### config.mk
export PLATFORM = ihp-sg13g2
export DESIGN_NAME = vbuf_gear
export DESIGN_NICKNAME = d
export VERILOG_FILES = /design/src/rtl/vbuf_gear.sv
export SDC_FILE = /design/constraint.sdc
export NUM_CORES = 1
export LEC_CHECK = 0
export BUFFER_PORTS_ARGS = -buffer_cell sg13g2_buf_4
export CAP_MARGIN = 5
export CORE_UTILIZATION = 45
export DETAILED_ROUTE_END_ITERATION = 10
export SLEW_MARGIN = 0
export SYNTH_ARGS = -nofsm -noshare
export SYNTH_HDL_FRONTEND = slang
export SYNTH_SLANG_ARGS = --single-unit
export TNS_END_PERCENT = 5
### constraint.sdc
create_clock -name PixelClk -period 3.94 [get_ports PixelClk]
set_input_delay 0.591 -clock PixelClk [delete_from_list [all_inputs] [get_ports PixelClk]]
set_output_delay 0.591 -clock PixelClk [all_outputs]
set_load 0.1 [all_outputs]
### src/rtl/vbuf_gear.sv
// Byte FIFO feeding a bit gearbox that unpacks bytes LSB-first into {R,G,B} pixels for a DAC.
// Define VBUF_UNDERRUN_HOLD_EN to hold the previous pixel on underrun instead of forcing black.
module vbuf_gear #(
  parameter int unsigned DWIDTH = 8,
  parameter int unsigned CDEPTH = 2,
  parameter int unsigned AWIDTH = 4
) (
  input  logic                PixelClk,
  input  logic                Reset,
  input  logic                Flush,
  input  logic [DWIDTH-1:0]   ByteIn,
  input  logic                ByteValid,
  output logic                ByteReady,
  input  logic                PixelEn,
  input  logic                Blank,
  output logic [3*CDEPTH-1:0] VideoOut,
  output logic [AWIDTH:0]     Level,
  output logic                Underrun
);

  localparam int unsigned PWIDTH = 3 * CDEPTH;
  localparam int unsigned GW     = DWIDTH + PWIDTH;
  localparam int unsigned DEPTH  = 2 ** AWIDTH;
  localparam int unsigned CW     = $clog2(GW + 1);
  localparam int unsigned EW     = CW + 1;

  logic [DWIDTH-1:0] mem [DEPTH];

  logic [AWIDTH:0]   wptr_q, wptr_d, rptr_q, rptr_d, level, level_d;
  logic              ready_q;
  logic [GW-1:0]     acc_q, acc_d, acc_shift;
  logic [CW-1:0]     cnt_q, cnt_d, cnt_rem;
  logic [PWIDTH-1:0] video_q, video_d;
  logic              underrun_q, underrun_d;
  logic              wr_en, rd_en, empty, consume;

  assign level = wptr_q - rptr_q;
  assign empty = (wptr_q == rptr_q);
  assign wr_en = ByteValid && ready_q && !Flush;

  always_comb begin
    consume   = PixelEn && !Blank && (cnt_q >= CW'(PWIDTH));
    cnt_rem   = consume ? cnt_q - CW'(PWIDTH) : cnt_q;
    acc_shift = consume ? (acc_q >> PWIDTH) : acc_q;
    // Load only when the whole byte fits above the bits still held after this cycle's pixel
    rd_en     = !empty && (({1'b0, cnt_rem} + EW'(DWIDTH)) <= EW'(GW));

    acc_d      = acc_shift;
    cnt_d      = cnt_rem;
    rptr_d     = rptr_q;
    wptr_d     = wptr_q;
    video_d    = video_q;
    underrun_d = underrun_q;

    if (rd_en) begin
      // Bits of acc above cnt are always zero, so OR-ing in the new byte is safe
      acc_d  = acc_shift | (GW'(mem[rptr_q[AWIDTH-1:0]]) << cnt_rem);
      cnt_d  = cnt_rem + CW'(DWIDTH);
      rptr_d = rptr_q + (AWIDTH + 1)'(1);
    end
    if (wr_en) begin
      wptr_d = wptr_q + (AWIDTH + 1)'(1);
    end

    if (PixelEn) begin
      if (Blank) begin
        video_d = '0;
      end else if (consume) begin
        video_d = acc_q[PWIDTH-1:0];
      end else begin
        underrun_d = 1'b1;
`ifdef VBUF_UNDERRUN_HOLD_EN
        video_d = video_q;
`else
        video_d = '0;
`endif
      end
    end

    if (Flush) begin
      wptr_d     = '0;
      rptr_d     = '0;
      acc_d      = '0;
      cnt_d      = '0;
      video_d    = '0;
      underrun_d = 1'b0;
    end

    level_d = wptr_d - rptr_d;
  end

  always_ff @(posedge PixelClk) begin
    if (wr_en) begin
      mem[wptr_q[AWIDTH-1:0]] <= ByteIn;
    end
  end

  always_ff @(posedge PixelClk or posedge Reset) begin
    if (Reset) begin
      wptr_q     <= '0;
      rptr_q     <= '0;
      ready_q    <= 1'b1;
      acc_q      <= '0;
      cnt_q      <= '0;
      video_q    <= '0;
      underrun_q <= 1'b0;
    end else begin
      wptr_q     <= wptr_d;
      rptr_q     <= rptr_d;
      ready_q    <= (level_d != (AWIDTH + 1)'(DEPTH));
      acc_q      <= acc_d;
      cnt_q      <= cnt_d;
      video_q    <= video_d;
      underrun_q <= underrun_d;
    end
  end

  assign ByteReady = ready_q;
  assign VideoOut  = video_q;
  assign Level     = level;
  assign Underrun  = underrun_q;

endmodule

==> impl_metrics.json, run 1 <==
{
  "synth_seq_cells": 163,
  "cts_tree": "built",
  "critPathArrivalTime_ns": 2.44,
  "crit_path_max_fanout": 8,
  "switchingPower_mw": 1.01,
  "postCtsSetupBuffers": 0,
  "rsz0062_at_grt": "no",
  "fin_area_sq_um": 17100,
  "critPathLaunch": "rptr_q[2]$_DFF_PP0_",
  "worst-r2r-cell-count": 6,
  "fin_tns_setup_ns": 0,
  "fanout_violations": 1,
  "p_comb_frac": 0.149,
  "viasPerCell": 6.42,
  "wl_per_cell_um": 31.8,
  "post_route_cells_drive_above_1_share": 0.102,
  "firstDrtPassIters": 4,
  "cts_buffers": 49,
  "grt-ovfl-total": 0,
  "syn_area_sq_um": 14600,
  "die_w_um": 215,
  "clockRootBuffer": "buf_8",
  "grt_pass1_wl_um": 39300,
  "cts_resized": 0,
  "endpoint": "acc_q[4]$_DFF_PP0_",
  "drt-total-wl_um": 25200,
  "clock-sinks": 163,
  "post_synth.cell_area_avg_sq_um": 24.3,
  "seqPwrFrac": 0.504,
  "slowest_stage": "buf_1",
  "path_class": "register to register",
  "clk_transition_reported_paths_ns": 0.03,
  "status": "finished with violations",
  "antenna_found_initial": 0,
  "grt_pass1_vias": 5379,
  "first_iter_violations": 197,
  "dpl_cell_area_sq_um": 15600,
  "numPortBuffers": 26,
  "ir_drop_mv": 4.95,
  "power_density_nw_per_um2": 295,
  "p_clk_frac": 0.347,
  "skew_ns": 0.00449,
  "fin_crit_ns": 2.20,
  "cp.depth": 6,
  "syn_inst": 600,
  "ys_seq_area_frac": 0.548,
  "final_max_slew_viol_count": 0,
  "rows": 47,
  "worstPathRequired_ns": 4.19,
  "multiInputGateArea_sq_um": 5860,
  "power.internal_mw": 4.03,
  "violations": "max-fanout violations",
  "slowest_delay_ns": 0.46,
  "cap_viol_max_count": 0,
  "crit_chain": "buf_1 -> buf_1 -> mux4_1 -> mux4_1 -> a221oi_1 -> o21ai_1",
  "hold_violations": 0,
  "antenna_cells": 0,
  "startpoint_type": "register",
  "setup_viol": 0,
  "post-place-ws_ns": 1.65,
  "r2r_end": "acc_q[4]$_DFF_PP0_",
  "route.detailed.drc": 0,
  "ios": 27,
  "grt_max_degree": 17,
  "syn_to_final_growth_pct": 17.2,
  "slew-limit-headroom": 0.682,
  "hold_path.class": "register to register",
  "vias": 5085,
  "initial_core_util": 0.457,
  "hold_buffers": 0,
  "rrSetupSlack_ns": 1.74,
  "tightest_slew_ns": 0.797,
  "cp-end-kind": "register",
  "finalNetCount": 805,
  "tap_cells": 0,
  "worst-path-buf-inv": 2,
  "fin_ws_ns": 1.74,
  "h-tree-depth": 5,
  "dieHeight_um": 215,
  "netlist-cell-type-count": 37,
  "fmax_mhz": 455,
  "sw_frac_of_total": 0.201,
  "die_area_sq_um": 46200,
  "core_area_sq_um": 31900,
  "route.antenna.remaining_nets": 0,
  "gp_congestion": 0.446,
  "nFillCells": 1616,
  "hpwl_um": 18100,
  "seq_area_sq_um": 7990,
  "fin_crit_sh": 0.557,
  "leakagePower_nw": 1050,
  "cts.path.max_buffers": 3,
  "clk_latency_ns": 0.37,
  "grt.total_usage": 0.0756,
  "crit_family": "buffers and inverters",
  "yosysWarnings": 1,
  "rr_startpoint": "rptr_q[2]$_DFF_PP0_"
}
[cell families (layout without fill, tap and decap cells)]
| family | Yosys count | in the layout | share of synthesized area |
|---|---|---|---|
| mux | 175 | 175 | 0.271 |
| xor+xnor | 22 | 22 | 0.0219 |
| flops | 163 | 163 | 0.548 |
| simple gates | 115 | 115 | 0.0696 |
| other cells | 1 | 128 | 0.000498 |
| buf+inv | 72 | 137 | 0.0497 |
| compound gates | 52 | 52 | 0.0391 |
[power by group through the flow]
| stage | registers [mW] | logic, mW | clock network [mW] |
|---|---|---|---|
| after floorplan | 2.55 | 0.598 | 0 |
| after detailed placement | 2.57 | 0.751 | 0 |
| after global placement | 2.56 | 0.738 | 0 |
| final | 2.54 | 0.753 | 1.75 |
| after CTS | 2.55 | 0.756 | 1.77 |
| after global routing | 2.56 | 0.813 | 1.85 |
[synth_stat cells (all sizes together)]
cell type	n	area (sq um)
nor4	3	54.4
nand4	6	65.3
or3	1	12.7
nor3	4	36.3
and2	15	136
o21ai	12	109
and3	2	25.4
nand2b	7	63.5
a21oi	13	123
xnor2	12	174
mux4	39	1490
nand3	6	54.4
or2	1	9.07
mux2	136	2470
and4	2	30.8
nor2b	9	85.3
inv	10	56.2
tiehi	1	7.26
or4	1	14.5
dfrbpq	163	7990
a21o	2	25.4
nand2	26	189
buf	62	668
nor2	31	225
a22oi	14	152
a221oi	11	160
xor2	10	145
nand3b	1	12.7
[per-stage QoR]
step                      power, mW  instances  hold WS (ns)  utilization
after detailed placement       3.32        740         0.287        0.488
final                          5.05        792         0.292        0.536
after CTS                      5.07        792         0.294        0.536
after floorplan                3.15        727         0.283            -
after global routing           5.22        792         0.311        0.536
after global placement         3.30        740         0.276        0.488
[metal layers]
| metal | track usage | share of wire | routed length (um) |
|---|---|---|---|
| Metal5 | 0 | 0 | 0 |
| Metal4 | 0 | 0.016 | 392 |
| Metal3 | 0.119 | 0.44 | 11000 |
| Metal2 | 0.191 | 0.55 | 13800 |
[registers in the layout, summed over array words and instances, names as in the netlist]
register / cells
mem: 128
acc_q: 14
VideoOut: 6
rptr_q: 5
wptr_q: 5
cnt_q: 3
ByteReady: 1
Underrun: 1
[worst register-to-register path: cells and delay by family (launching register included)]
family,cells,stage delay [ns]
mux,2,0.65
buf+inv,2,0.83
flops,1,0.33
compound gates,2,0.27
[final cells by class]
type,count,area share
sequential,163,0.467
multi-input combinational,364,0.343
clock buffer,49,0.0881
tie,128,0.0544
timing repair buffer,75,0.0429
inverter,10,0.00329
clock inverter,3,0.000956
[how the worst min path moves through the flow]
stage | cells past startpoint | start | endpoint | slack, ns
CTS | 2 | Underrun$_DFFE_PP0P_ | Underrun$_DFFE_PP0P_ | 0.29
detailed placement | 2 | Underrun$_DFFE_PP0P_ | Underrun$_DFFE_PP0P_ | 0.29
global route | 2 | Underrun$_DFFE_PP0P_ | Underrun$_DFFE_PP0P_ | 0.31
floorplan | 2 | acc_q[5]$_DFF_PP0_ | VideoOut[5]$_DFFE_PP0P_ | 0.28
finish | 2 | Underrun$_DFFE_PP0P_ | Underrun$_DFFE_PP0P_ | 0.29
global placement | 2 | Underrun$_DFFE_PP0P_ | Underrun$_DFFE_PP0P_ | 0.28
[placed cells by master (no fill, tap or decap), types with 2 or more instances in the layout]
cell	instances
xnor2_1	12
a221oi_1	11
buf_16	16
nand2_1	26
a21o_1	2
inv_1	12
a21oi_1	12
nor2b_1	8
nand2b_1	7
a22oi_1	14
and2_1	15
nor4_2	2
o21ai_1	12
mux4_1	39
nand3_1	6
nand4_1	6
buf_1	49
nor3_1	4
xor2_1	10
buf_4	26
buf_8	33
nor2_1	31
and3_1	2
mux2_1	136
tiehi	128
dfrbpq_1	163
Power figures use the tool's default switching activity.
==> run 2, diff against run 1 <==
--- a/config.mk
+++ b/config.mk
@@ -9,6 +9,7 @@
 export CAP_MARGIN = 5
 export CORE_UTILIZATION = 45
 export DETAILED_ROUTE_END_ITERATION = 10
+export PLACE_DENSITY = 0.66
 export SLEW_MARGIN = 0
 export SYNTH_ARGS = -nofsm -noshare
 export SYNTH_HDL_FRONTEND = slang
==> constraint.sdc (replaced) <==
create_clock -name PixelClk -period 1.9 [get_ports PixelClk]
set_input_delay 0.285 -clock PixelClk [delete_from_list [all_inputs] [get_ports PixelClk]]
set_output_delay 0.285 -clock PixelClk [all_outputs]
set_load 0.1 [all_outputs]
==> run 2 against run 1 <==
The flow still finishes with violations (max-fanout violations). First-iteration DRC count increased by 4.6%. Count of clock-buffer cells in the layout unchanged. Setup slack got worse by 1.7 ns. Final cell count increased by 2.9%. Via count increased by 0.53%. Critical path depth increased by 2. Largest cell class unchanged.
==> impl_metrics.json, run 2 (synthesis gave the netlist of run 1 again) <==
{
  "status": "finished with violations",
  "violations": "max-fanout violations",
  "die_area_sq_um": 46200,
  "hpwl_um": 18000,
  "h-tree-depth": 5,
  "final_cell_mix": "dfrbpq_1, mux2_1, tiehi",
  "final_max_slew_viol_count": 0,
  "multiInputGateArea_sq_um": 5870,
  "seqPwrFrac": 0.504,
  "clk_transition_reported_paths_ns": 0.03,
  "p_total_mw": 10.5,
  "core_area_sq_um": 31900,
  "stdcell_count": 815,
  "grt_pass1_vias": 5493,
  "fin_crit_ns": 1.81,
  "power_density_nw_per_um2": 606,
  "rows": 47,
  "p_clk_frac": 0.345,
  "gp_congestion": 0.446,
  "cp-end-kind": "primary output",
  "switchingPower_mw": 2.11,
  "cap_viol_max_count": 0,
  "ios": 27,
  "largest_reg_flops": 128,
  "power.internal_mw": 8.38,
  "grt_max_degree": 17,
  "clock-sinks": 163,
  "worstPathRequired_ns": 1.62,
  "fmax_mhz": 553,
  "holdWs_ns": 0.0853,
  "dieHeight_um": 215,
  "firstDrtPassIters": 4,
  "cts_buffers": 49,
  "clk_latency_ns": 0.38,
  "finalNetCount": 828,
  "drt-total-wl_um": 24500,
  "path_class": "register to primary output",
  "postCtsSetupBuffers": 0,
  "seq_area_sq_um": 7990,
  "nFillCells": 1629,
  "route.detailed.drc": 0,
  "critPathArrivalTime_ns": 1.52,
  "skew_ns": 0.0124,
  "dp.cells": 763,
  "final_common_cell": "dfrbpq_1",
  "crit_path_max_fanout": 5,
  "initial_core_util": 0.457,
  "p_comb_frac": 0.151,
  "route.antenna.remaining_nets": 0,
  "antenna_cells": 0,
  "sw_frac_of_total": 0.201,
  "startpoint_type": "register",
  "grt_pass1_wl_um": 38100,
  "fin_tns_setup_ns": 0,
  "tightest_slew_ns": 0.375,
  "setup_viol": 0,
  "wl_metal2_um": 12800,
  "wl_per_cell_um": 30.0,
  "post_route_cells_drive_above_1_share": 0.118,
  "cts.path.max_buffers": 3,
  "hold_path.class": "primary input to register",
  "grt.total_usage": 0.0727,
  "die_w_um": 215,
  "hold_buffers": 0,
  "antenna_found_initial": 0,
  "leakagePower_nw": 1030,
  "viasPerCell": 6.27,
  "slew-limit-headroom": 0.851,
  "first_iter_violations": 206,
  "dr_wl_metal3_um": 11200,
  "vias": 5112,
  "tap_cells": 0,
  "syn_to_final_growth_pct": 18.9,
  "ir_drop_mv": 8.54,
  "fanout_violations": 1,
  "numPortBuffers": 26,
  "wl_metal4_um": 394,
  "clockRootBuffer": "buf_8",
  "grt-ovfl-total": 0,
  "hold_violations": 0,
  "cts_tree": "built",
  "fin_crit_sh": 0.951
}
==> run 2: power groups by stage <==
stage                     Sequential [mW]  Clock [mW]  Combinational [mW]
final                                5.28        3.62                1.58
after global routing                 5.31        3.81                1.71
after CTS                            5.28        3.65                1.57
after detailed placement             5.32           0                1.56
after global placement               5.31           0                1.55
after floorplan                      5.28           0                1.24
==> run 2: metal layers <==
metal | share of wire | up-vias | GRT usage
Metal1 | - | 2640 | -
Metal4 | 0.016 | 0 | 0
Metal5 | 0 | - | 0
Metal3 | 0.46 | 68 | 0.121
Metal2 | 0.52 | 2404 | 0.175
==> run 2: timing repair <==
| item | CTS | global route |
|---|---|---|
| hold endpoints to repair | 0 | 0 |
| setup endpoints to repair | 0 | 1 |
| resized for setup | 0 | 4 |
==> run 2: path summary, 6_finish.rpt <==
path / from / to / slack [ns] / cells past startpoint
worst min-delay path: Flush / rptr_q[1]$_DFF_PP0_ / 0.09 / 2
max in group asynchronous: Reset / acc_q[12]$_DFF_PP0_ / 1.19 / 4
min in group asynchronous: Reset / wptr_q[0]$_DFF_PP0_ / 0.21 / 2
worst max register to register: rptr_q[1]$_DFF_PP0_ / ByteReady$_DFF_PP1_ / 0.22 / 7
worst min register to register: Underrun$_DFFE_PP0P_ / Underrun$_DFFE_PP0P_ / 0.28 / 2
worst max-delay path: wptr_q[0]$_DFF_PP0_ / Level[4] / 0.09 / 8
==> run 2: critical path: stages (launching register included) <==
cell and delay [ns]:
dfrbpq_1 0.22, nand2b_2 0.16, o21ai_1 0.11, nand2_1 0.12, a21oi_2 0.12, nand2_1 0.07, nand2_1 0.06, xor2_1 0.15
buf_8 0.15
==> run 2: final cells by class <==
| cell class | instances | area share |
|---|---|---|
| flip-flops and latches | 163 | 0.461 |
| multi-input cells | 364 | 0.339 |
| clock buffers | 49 | 0.0868 |
| repair buffers | 98 | 0.0558 |
| tie cells | 128 | 0.0536 |
| inverters | 10 | 0.00335 |
| clock inverters | 3 | 0.000942 |
==> run 2: per-stage QoR <==
step	setup slack, ns	util	instance area (sq um)
after floorplan	0.0786	-	15500
after global placement	0.285	0.495	15800
after detailed placement	0.242	0.495	15800
after CTS	0.00695	0.543	17300
after global routing	-0.0190	0.543	17300
final	0.0924	0.543	17300
